==> src/rtl/pixel_stream_sink.sv <==
`default_nettype none
// ============================================================================
// Module      : pixel_stream_sink
// Description : Tile-draw pixel stream sink. Buffers (x,y,colour) plot requests,
//               issues framebuffer writes at y*SCREEN_W+x, and counts finished
//               tiles. Optional clipping is enabled by PIXEL_SINK_CLIP_EN.
// Revision    : 1.0 - initial release
// ============================================================================
module pixel_stream_sink #(
    parameter int DEPTH    = 16,
    parameter int TILE_PIX = 400,
    parameter int SCREEN_W = 160,
    parameter int SCREEN_H = 120
) (
    input  logic        clock,
    input  logic        reset,
    input  logic        pix_valid,
    input  logic [7:0]  pix_x,
    input  logic [6:0]  pix_y,
    input  logic [2:0]  pix_colour,
    output logic        pix_ready,
    output logic        fb_we,
    output logic [14:0] fb_addr,
    output logic [2:0]  fb_data,
    input  logic        fb_ready,
    output logic [4:0]  fifo_level,
    output logic        tile_done,
    output logic [7:0]  drop_count
);

    localparam int c_PTR_W  = $clog2(DEPTH);
    localparam int c_TILE_W = $clog2(TILE_PIX);
    localparam int c_SUM_W  = c_TILE_W + 1;
    localparam logic [c_PTR_W-1:0] c_PTR_ONE = 1;

    logic [17:0]          r_mem [DEPTH];
    logic [c_PTR_W-1:0]   r_wr_ptr;
    logic [c_PTR_W-1:0]   r_rd_ptr;
    logic [4:0]           r_level;
    logic                 r_pix_ready;
    logic                 r_fb_we;
    logic [14:0]          r_fb_addr;
    logic [2:0]           r_fb_data;
    logic [c_TILE_W-1:0]  r_tile_cnt;
    logic                 r_tile_done;

    logic                 w_push;
    logic                 w_pop;
    logic                 w_clip;
    logic [17:0]          w_head;
    logic [7:0]           w_head_x;
    logic [6:0]           w_head_y;
    logic [2:0]           w_head_c;
    logic [14:0]          w_head_addr;
    logic [4:0]           w_level_next;
    logic [1:0]           w_retire_cnt;
    logic [c_SUM_W-1:0]   w_tile_sum;
    logic                 w_tile_wrap;
    logic [c_SUM_W-1:0]   w_tile_next;

    assign w_push      = pix_valid & r_pix_ready;
    assign w_pop       = (~r_fb_we | fb_ready) & (r_level != 5'd0);
    assign w_head      = r_mem[r_rd_ptr];
    assign w_head_x    = w_head[17:10];
    assign w_head_y    = w_head[9:3];
    assign w_head_c    = w_head[2:0];
    assign w_head_addr = 15'(w_head_y) * 15'(SCREEN_W) + 15'(w_head_x);

`ifdef PIXEL_SINK_CLIP_EN
    assign w_clip = (32'(w_head_x) >= SCREEN_W) || (32'(w_head_y) >= SCREEN_H);
`else
    assign w_clip = 1'b0;
`endif

    always_comb begin
        w_level_next = r_level;
        case ({w_push, w_pop})
            2'b10:   w_level_next = r_level + 5'd1;
            2'b01:   w_level_next = r_level - 5'd1;
            default: w_level_next = r_level;
        endcase
    end

    // A retire is an accepted write and/or a clipped pop; both can occur in one cycle.
    assign w_retire_cnt = {1'b0, r_fb_we & fb_ready} + {1'b0, w_pop & w_clip};
    assign w_tile_sum   = {1'b0, r_tile_cnt} + c_SUM_W'(w_retire_cnt);
    assign w_tile_wrap  = (w_tile_sum >= c_SUM_W'(TILE_PIX));
    assign w_tile_next  = w_tile_wrap ? (w_tile_sum - c_SUM_W'(TILE_PIX)) : w_tile_sum;

    always_ff @(posedge clock) begin
        if (w_push) begin
            r_mem[r_wr_ptr] <= {pix_x, pix_y, pix_colour};
        end
    end

    always_ff @(posedge clock or posedge reset) begin
        if (reset) begin
            r_wr_ptr    <= '0;
            r_rd_ptr    <= '0;
            r_level     <= 5'd0;
            r_pix_ready <= 1'b1;
            r_fb_we     <= 1'b0;
            r_fb_addr   <= 15'd0;
            r_fb_data   <= 3'd0;
            r_tile_cnt  <= '0;
            r_tile_done <= 1'b0;
        end else begin
            if (w_push) begin
                r_wr_ptr <= r_wr_ptr + c_PTR_ONE;
            end
            if (w_pop) begin
                r_rd_ptr <= r_rd_ptr + c_PTR_ONE;
            end
            r_level     <= w_level_next;
            r_pix_ready <= (w_level_next != 5'(DEPTH));
            if (w_pop) begin
                r_fb_we <= ~w_clip;
                if (!w_clip) begin
                    r_fb_addr <= w_head_addr;
                    r_fb_data <= w_head_c;
                end
            end else if (fb_ready) begin
                r_fb_we <= 1'b0;
            end
            r_tile_cnt  <= w_tile_next[c_TILE_W-1:0];
            r_tile_done <= w_tile_wrap;
        end
    end

`ifdef PIXEL_SINK_CLIP_EN
    logic [7:0] r_drop_count;

    always_ff @(posedge clock or posedge reset) begin
        if (reset) begin
            r_drop_count <= 8'd0;
        end else if (w_pop && w_clip && (r_drop_count != 8'hFF)) begin
            r_drop_count <= r_drop_count + 8'd1;
        end
    end

    assign drop_count = r_drop_count;
`else
    assign drop_count = 8'd0;
`endif

    assign pix_ready  = r_pix_ready;
    assign fb_we      = r_fb_we;
    assign fb_addr    = r_fb_addr;
    assign fb_data    = r_fb_data;
    assign fifo_level = r_level;
    assign tile_done  = r_tile_done;

endmodule
`default_nettype wire

==> config.mk <==
export PLATFORM = ihp-sg13g2
export DESIGN_NAME = pixel_stream_sink
export DESIGN_NICKNAME = d
export VERILOG_FILES = /design/src/rtl/pixel_stream_sink.sv
export SDC_FILE = /design/constraint.sdc
export NUM_CORES = 1
export LEC_CHECK = 0
export ABC_AREA = 1
export BUFFER_PORTS_ARGS = -buffer_cell sg13g2_buf_2
export CORE_MARGIN = 18
export CORE_UTILIZATION = 30
export DETAILED_ROUTE_END_ITERATION = 8
export PLACE_DENSITY = 0.45
export SYNTH_ARGS = -nofsm -noshare
export SYNTH_HDL_FRONTEND = slang
export SYNTH_SLANG_ARGS = --single-unit
==> constraint.sdc <==
create_clock -name clock -period 2.2 [get_ports clock]
set_input_delay 0.33 -clock clock [delete_from_list [all_inputs] [get_ports clock]]
set_output_delay 0.33 -clock clock [all_outputs]
set_load 0.01 [all_outputs]
==> results of run 1 <==
[final timing paths]
kind	to	slack [ns]	cells after the start
max	fb_addr[12]	0.14	18
min	r_mem[8][3]	0.23	3
min in group asynchronous	fb_addr[11]	0.49	2
min reg2reg	r_tile_cnt[0]	0.28	1
max reg2reg	fb_addr[12]	0.14	18
max in group asynchronous	r_wr_ptr[1]	1.16	4
[flip-flops by register name (all words and copies together), names as in the netlist]
name / cells
tile_done: 1
r_mem: 288
r_wr_ptr: 4
fb_addr: 15
fifo_level: 5
pix_ready: 1
fb_we: 1
r_tile_cnt: 9
r_rd_ptr: 4
fb_data: 3
[metal layers]
layer	wire length, um	part of all wire [%]
Metal2	35200	51
Metal3	32500	47
Metal4	865	1.3
Metal5	7	0.010
[cells by family (layout without fill, tap and decap cells)]
group / after synthesis / after routing / share of synthesized area [%]
buffers and inverters: 222 / 424 / 6.74
and+or+nand+nor: 881 / 881 / 24.1
AOI/OAI and AO/OA: 405 / 405 / 12.7
DFF: 331 / 331 / 54.8
xor gates and xnor gates: 35 / 35 / 1.72
other: 2 / 296 / 0.0490
[power groups by stage]
stage	registers, mW	logic [mW]	clock network [mW]
2_1_floorplan	12.6	6.13	0
3_3_place_gp	12.9	8.24	0
3_5_place_dp	13.0	8.28	0
4_1_cts	12.9	8.32	5.84
5_1_grt	13.1	9.52	6.07
6_report	12.9	8.40	5.76
[what timing repair did]
item / CTS / global route
setup buffers: 0 / 9
setup endpoints to repair: 1 / 7
gates resized for setup: 1 / 20
pin swaps: 0 / 6
[cells in the final DEF, fill, tap and decap left out, types with 52 or more instances in the layout]
master and instances:
nand2_1 461, dfrbpq_1 329, o21ai_1 307, tiehi 288, buf_1 185, nand3_1 179
nand2b_1 112, buf_2 80, a21oi_1 76, inv_1 69, buf_16 58, nor2_1 52
[cell type report]
class	instances	area [um2]	area share, %
multi-input cells	1321	11400	32.2
repair buffers	292	2510	7.11
tie cells	296	2150	6.07
flip-flops and latches	331	16200	45.8
clock buffers	58	2630	7.44
inverters	74	477	1.35
[critical path, cell delays in order, from the launching register on]
cell	delay, ns
dfrbpq_2	0.27
buf_4	0.16
buf_4	0.13
buf_1	0.09
a21oi_1	0.04
nand2_1	0.07
nand3_1	0.13
nand3_1	0.08
nand2_2	0.11
nand2_1	0.09
nand2_2	0.07
xnor2_1	0.10
nand3_1	0.15
buf_1	0.11
nand3_1	0.04
nand2_1	0.08
nand2_1	0.07
nand3_1	0.09
nand2_1	0.04
[metrics by stage]
step / instance area (um2) / std cells / power (mW)
after CTS: 35200 / 2363 / 27.1
final: 35400 / 2372 / 27.0
after global placement: 32600 / 2305 / 21.2
after floorplan: 31700 / 2170 / 18.7
after global routing: 35400 / 2372 / 28.7
after detailed placement: 32600 / 2305 / 21.2
==> out/metrics.csv, run 1 <==
stage;metric;value;unit
pwr;power_frac_comb;31.1;%
grt;grt_pass1_wl;101000;um
drt;antenna_left;0;
logic_synthesis;yosys-top-cells-area;dfrbpq_1 55%, nand2_1 11%, o21ai_1 9.4%;
place;place_ws;0.00673;ns
pwr;power_switching;7.92;mW
logic_synthesis;netlist_area;29600;um2
clocking;htree_levels;3;
worst_setup_path;cp-end-kind;register;
floorplanning;io_pins;56;
floorplanning;start_util;30.5;%
drt;wire_per_inst;28.9;um
logic_synthesis;synth_seq_cells;331;
logic_synthesis;synth_common_cells;461 x nand2_1, 331 x dfrbpq_1, 307 x o21ai_1;
pwr;seq_power_share;47.6;%
clocking;cts_tree;done;
grt;grt_antenna_before_repair;2;
sta;hold_violations;0;
drt;dr.pass1.iters;5;
clocking;cts.sinks;331;
layout;layout-drive-gt1-share;8.47;%
layout;antenna_cells;0;
sta;skew;0.0128;ns
clocking;clk_pin_slew;0.03;ns
sta;fmax;0.486;GHz
worst_setup_path;critPathLaunch;r_rd_ptr[1];
logic_synthesis;syn_avg_cell_area;15.8;um2
floorplanning;die_area;123000;um2
layout;fin_nets;2389;
drt;drc;0;
layout;syn_to_final_growth;19.5;%
outcome;status;finished clean;
worst_setup_path;crit_required;2.36;ns
clocking;hold_buffers;0;
run;cap_violations;0;
sta;relSlewSlack;80.3;%
logic_synthesis;synth.distinct_cells;34;
clocking;clk_path_buf_depth;3;
clocking;clk_latency;0.29;ns
grt;grt_pass1_vias;13800;
pwr;power_leakage;4020;nW
worst_hold_path;min-delay-path-class;primary input to register;
place;numPortBuffers;47;
clocking;cts.root.buffer_cell;buf_16;
logic_synthesis;synth_top_cell_by_area;dfrbpq_1;
place;gp_congestion;0.465;
grt;gr-total-overflow;0;
drt;drtIter0Drc;560;
pwr;irDropWorstVdd;15500;uV
layout;post-route-util;36.4;%
sta;slew_violations;0;
sta;setup_violations;0;
logic_synthesis;synth_cells;1876;
worst_setup_path;r2r_start;r_rd_ptr[1];
sta;fin_crit;2.06;ns
pwr;switching_share;29.3;%
floorplanning;die_w;350;um
floorplanning;core_area;97200;um2
logic_synthesis;seq_area_frac_synth;54.8;%
worst_setup_path;start_kind;register;
sta;timing.final.ws_setup;0.141;ns
floorplanning;rows;82;
pwr;powerDensity;764;nW/um2
pwr;pwr-share-clk;21.3;%
sta;final.setup.tns;0;ns
worst_hold_path;min-delay-start;pix_y[0];
logic_synthesis;synth_top_cell_area_share;54.8;%
floorplanning;dieHeight;350;um
grt;top_usage_layer;Metal2;
sta;hold_slack;0.228;ns
sta;fin_crit_sh;93.6;%
worst_setup_path;cp_max_fo;8;
grt;grt_use_metal3;12.6;%
grt;grt_max_degree;9;
layout;num-fill-cells;6332;
pwr;p_int;19.1;mW
place;post-dp-hpwl;52300;um
sta;worst_slew_pin_slew;0.495;ns
grt;metal2_usage;16.8;%
worst_setup_path;arrival;2.22;ns
sta;fanout_violations;0;
worst_setup_path;worstSetupPathType;register to register;
logic_synthesis;synth_warnings;1;
grt;grtUsagemetal4;0;%
clocking;cts_made_buffers;51;
logic_synthesis;synth_flop_cell;dfrbpq_1;
floorplanning;tap_cells;0;
drt;vias;13300;
logic_synthesis;synth.most_common_cell;nand2_1;
grt;track_usage;7.27;%
drt;vias_per_cell;5.61;
drt;wl;68500;um
(Power assumes the default switching activity.)
==> run 2, diff against run 1 <==
==> constraint.sdc (replaced) <==
create_clock -name clock -period 2 [get_ports clock]
set_input_delay 0.3 -clock clock [delete_from_list [all_inputs] [get_ports clock]]
set_output_delay 0.3 -clock clock [all_outputs]
set_load 0.005 [all_outputs]
==> run 2 against run 1 <==
Effect of this change:
- maximum frequency is 6.2% higher
- combinational power is 17% higher
- utilization is 0.62 points higher
- critical path depth is 1 lower
- non-clock buffer count is 43 higher
- first-iteration DRC count is 10% lower
- count of clock-buffer cells in the layout stayed put
- via count is 2.0% higher
- register-to-register slack worse by 0.08 ns
- clock power is 10% higher
- final cell count is 1.8% higher
==> out/metrics.csv, run 2 (synthesis gave the netlist of run 1 again) <==
stage;metric;value;unit;change
outcome;status;finished clean;;
grt;track_usage;7.29;%;+0.015 points
worst_setup_path;cp.buffers_inverters;4;;unchanged
layout;stdcell_count;2415;;+1.8%
floorplanning;io_pins;56;;unchanged
run;cap_violations;0;;unchanged
clocking;cts.root.buffer_cell;buf_16;;
sta;skew;0.00551;ns;-0.00731 ns
floorplanning;core_area;97200;um2;unchanged
floorplanning;tap_cells;0;;unchanged
sta;fin_crit_sh;96.9;%;+3.3 points
clocking;hold_buffers;0;;unchanged
drt;antenna_left;0;;unchanged
grt;grt_pass1_wl;102000;um;+0.75%
grt;grt_pass1_vias;14000;;+1.9%
layout;final_cell_area;36000;um2;+1.7%
worst_setup_path;cp-end-kind;register;;
floorplanning;die_w;350;um;unchanged
sta;hold_slack;0.223;ns;-0.00525 ns
sta;worst_slew_pin_slew;0.394;ns;-0.101 ns
grt;grt_max_degree;9;;unchanged
clocking;cts_made_buffers;51;;unchanged
clocking;htree_levels;3;;unchanged
worst_setup_path;path_cells;buf_8 -> inv_16 -> nor2_2 -> buf_8 -> nand2_1 -> nand3_1 -> nand3_1 -> nand2_2 -> nand2_1 -> inv_1 -> xnor2_1 -> xor2_1 -> nand2_2 -> nor2_2 -> nand3_1 -> nand3_1 -> nand2_1;;
sta;relSlewSlack;84.3;%;+4.0 points
drt;vias;13600;;+2.0%
sta;slew_violations;0;;unchanged
floorplanning;dieHeight;350;um;unchanged
worst_hold_path;min-delay-path-class;primary input to register;;
sta;timing.final.ws_setup;0.0623;ns;-0.0790 ns
drt;wire_per_inst;28.5;um;-1.5%
layout;antenna_cells;0;;unchanged
place;gp_congestion;0.464;;-0.13%
drt;vias_per_cell;5.62;;+0.17%
grt;grt_antenna_before_repair;0;;-2
pwr;power_leakage;4000;nW;-0.38%
layout;top_register;r_mem;;
drt;drtIter0Drc;503;;-10%
layout;largest_register_ffs;288;;unchanged
pwr;power.total;30.3;mW;+12%
worst_setup_path;crit_required;2.17;ns;-0.19 ns
layout;final_cell_mix;452 x nand2_1, 328 x dfrbpq_1, 307 x o21ai_1;;
drt;wl;68700;um;+0.32%
worst_setup_path;crit_family;simple AND/OR/NAND/NOR gates;;
place;place_area;33000;um2;+1.1%
sta;setup_violations;0;;unchanged
place;numPortBuffers;47;;unchanged
worst_setup_path;crit_slowest_cell;dfrbpq_2;;
clocking;clk_pin_slew;0.03;ns;about the same
sta;final.setup.tns;0;ns;unchanged
grt;gr-total-overflow;0;;unchanged
sta;fmax;0.516;GHz;+6.2%
clocking;cts.sinks;331;;unchanged
place;dp.cells;2335;;+1.3%
worst_setup_path;cp_max_fo;8;;unchanged
place;place_ws;-0.0400;ns;-0.0467 ns
worst_setup_path;critPathMaxStageDelay;0.19;ns;-0.08 ns
pwr;irDropWorstVdd;18200;uV;+17%
layout;post-route-util;37.0;%;+0.62 points
floorplanning;start_util;30.5;%;unchanged
sta;rsz0062_at_grt;yes;;
worst_setup_path;crit_top_cell;nand3_1;;
clocking;clk_path_buf_depth;3;;unchanged
sta;fin_crit;1.94;ns;-0.121 ns
clocking;cts_tree;done;;
pwr;powerDensity;842;nW/um2;+10%
drt;dr.pass1.iters;5;;unchanged
sta;hold_violations;0;;unchanged
worst_setup_path;start_kind;register;;
layout;syn_to_final_growth;21.5;%;
layout;fin_nets;2432;;+1.8%
layout;layout-drive-gt1-share;10.2;%;+1.7 points
worst_setup_path;worstSetupPathType;register to register;;
floorplanning;rows;82;;unchanged
drt;drc;0;;unchanged
place;post-dp-hpwl;52400;um;+0.10%
floorplanning;die_area;123000;um2;unchanged
worst_setup_path;arrival;2.11;ns;-0.11 ns
layout;layout_commonest_cell;nand2_1;;
clocking;clk_latency;0.29;ns;about the same
sta;fanout_violations;0;;unchanged
run 2: cell types whose count changed in the layout (fill, tap and decap cells not counted):
| cell | change |
|---|---|
| dfrbpq_1 | -1 |
| buf_4 | -2 |
| buf_1 | +16 |
| nor2b_2 | +2 |
| buf_2 | +17 |
| nand2_1 | -9 |
| a21oi_1 | -6 |
| a21oi_2 | +6 |
| nand2_2 | +9 |
| dfrbpq_2 | +1 |
| nor2b_1 | -2 |
| buf_8 | +12 |
run 2: timing repair:
action                     CTS  global route
resized for setup            3            48
pin swaps                    0            39
setup buffers                0            23
setup endpoints to repair    2             8
run 2: layer usage:
| metal | GRT usage, % | part of all wire [%] | wire length (um) | vias up |
|---|---|---|---|---|
| Metal5 | 0 | 0.065 | 45 | - |
| Metal4 | 0 | 1.4 | 992 | 2 |
| Metal1 | - | - | - | 7181 |
| Metal2 | 16.7 | 51 | 35300 | 6247 |
| Metal3 | 12.8 | 47 | 32400 | 148 |
run 2: final timing paths:
check | slack (ns) | from | cells after the start | end
max reg2reg | 0.06 | r_rd_ptr[1] | 17 | fb_addr[13]
min in group asynchronous | 0.36 | reset | 2 | r_rd_ptr[1]
min reg2reg | 0.28 | r_tile_cnt[0] | 1 | r_tile_cnt[0]
max | 0.06 | r_rd_ptr[1] | 17 | fb_addr[13]
min | 0.22 | pix_x[7] | 3 | r_mem[15][17]
max in group asynchronous | 1.14 | reset | 4 | pix_ready
run 2: cell type report:
type | instances | area [um2]
fill | 6261 | 61200
clock buffer | 58 | 2630
sequential | 331 | 16200
timing repair buffer | 335 | 3040
tie | 296 | 2150
inverter | 74 | 477
multi-input combinational | 1321 | 11500
run 2: worst min-delay path: cells and delay by family:
family | cells | cell delay [ns]
buffers and inverters | 2 | 0.11
AOI/OAI and AO/OA | 1 | 0.06
run 2: where the power goes:
group | switching (mW) | internal (mW)
sequential | 1.03 | 13.1
clock | 2.13 | 4.21
combinational | 5.60 | 4.22
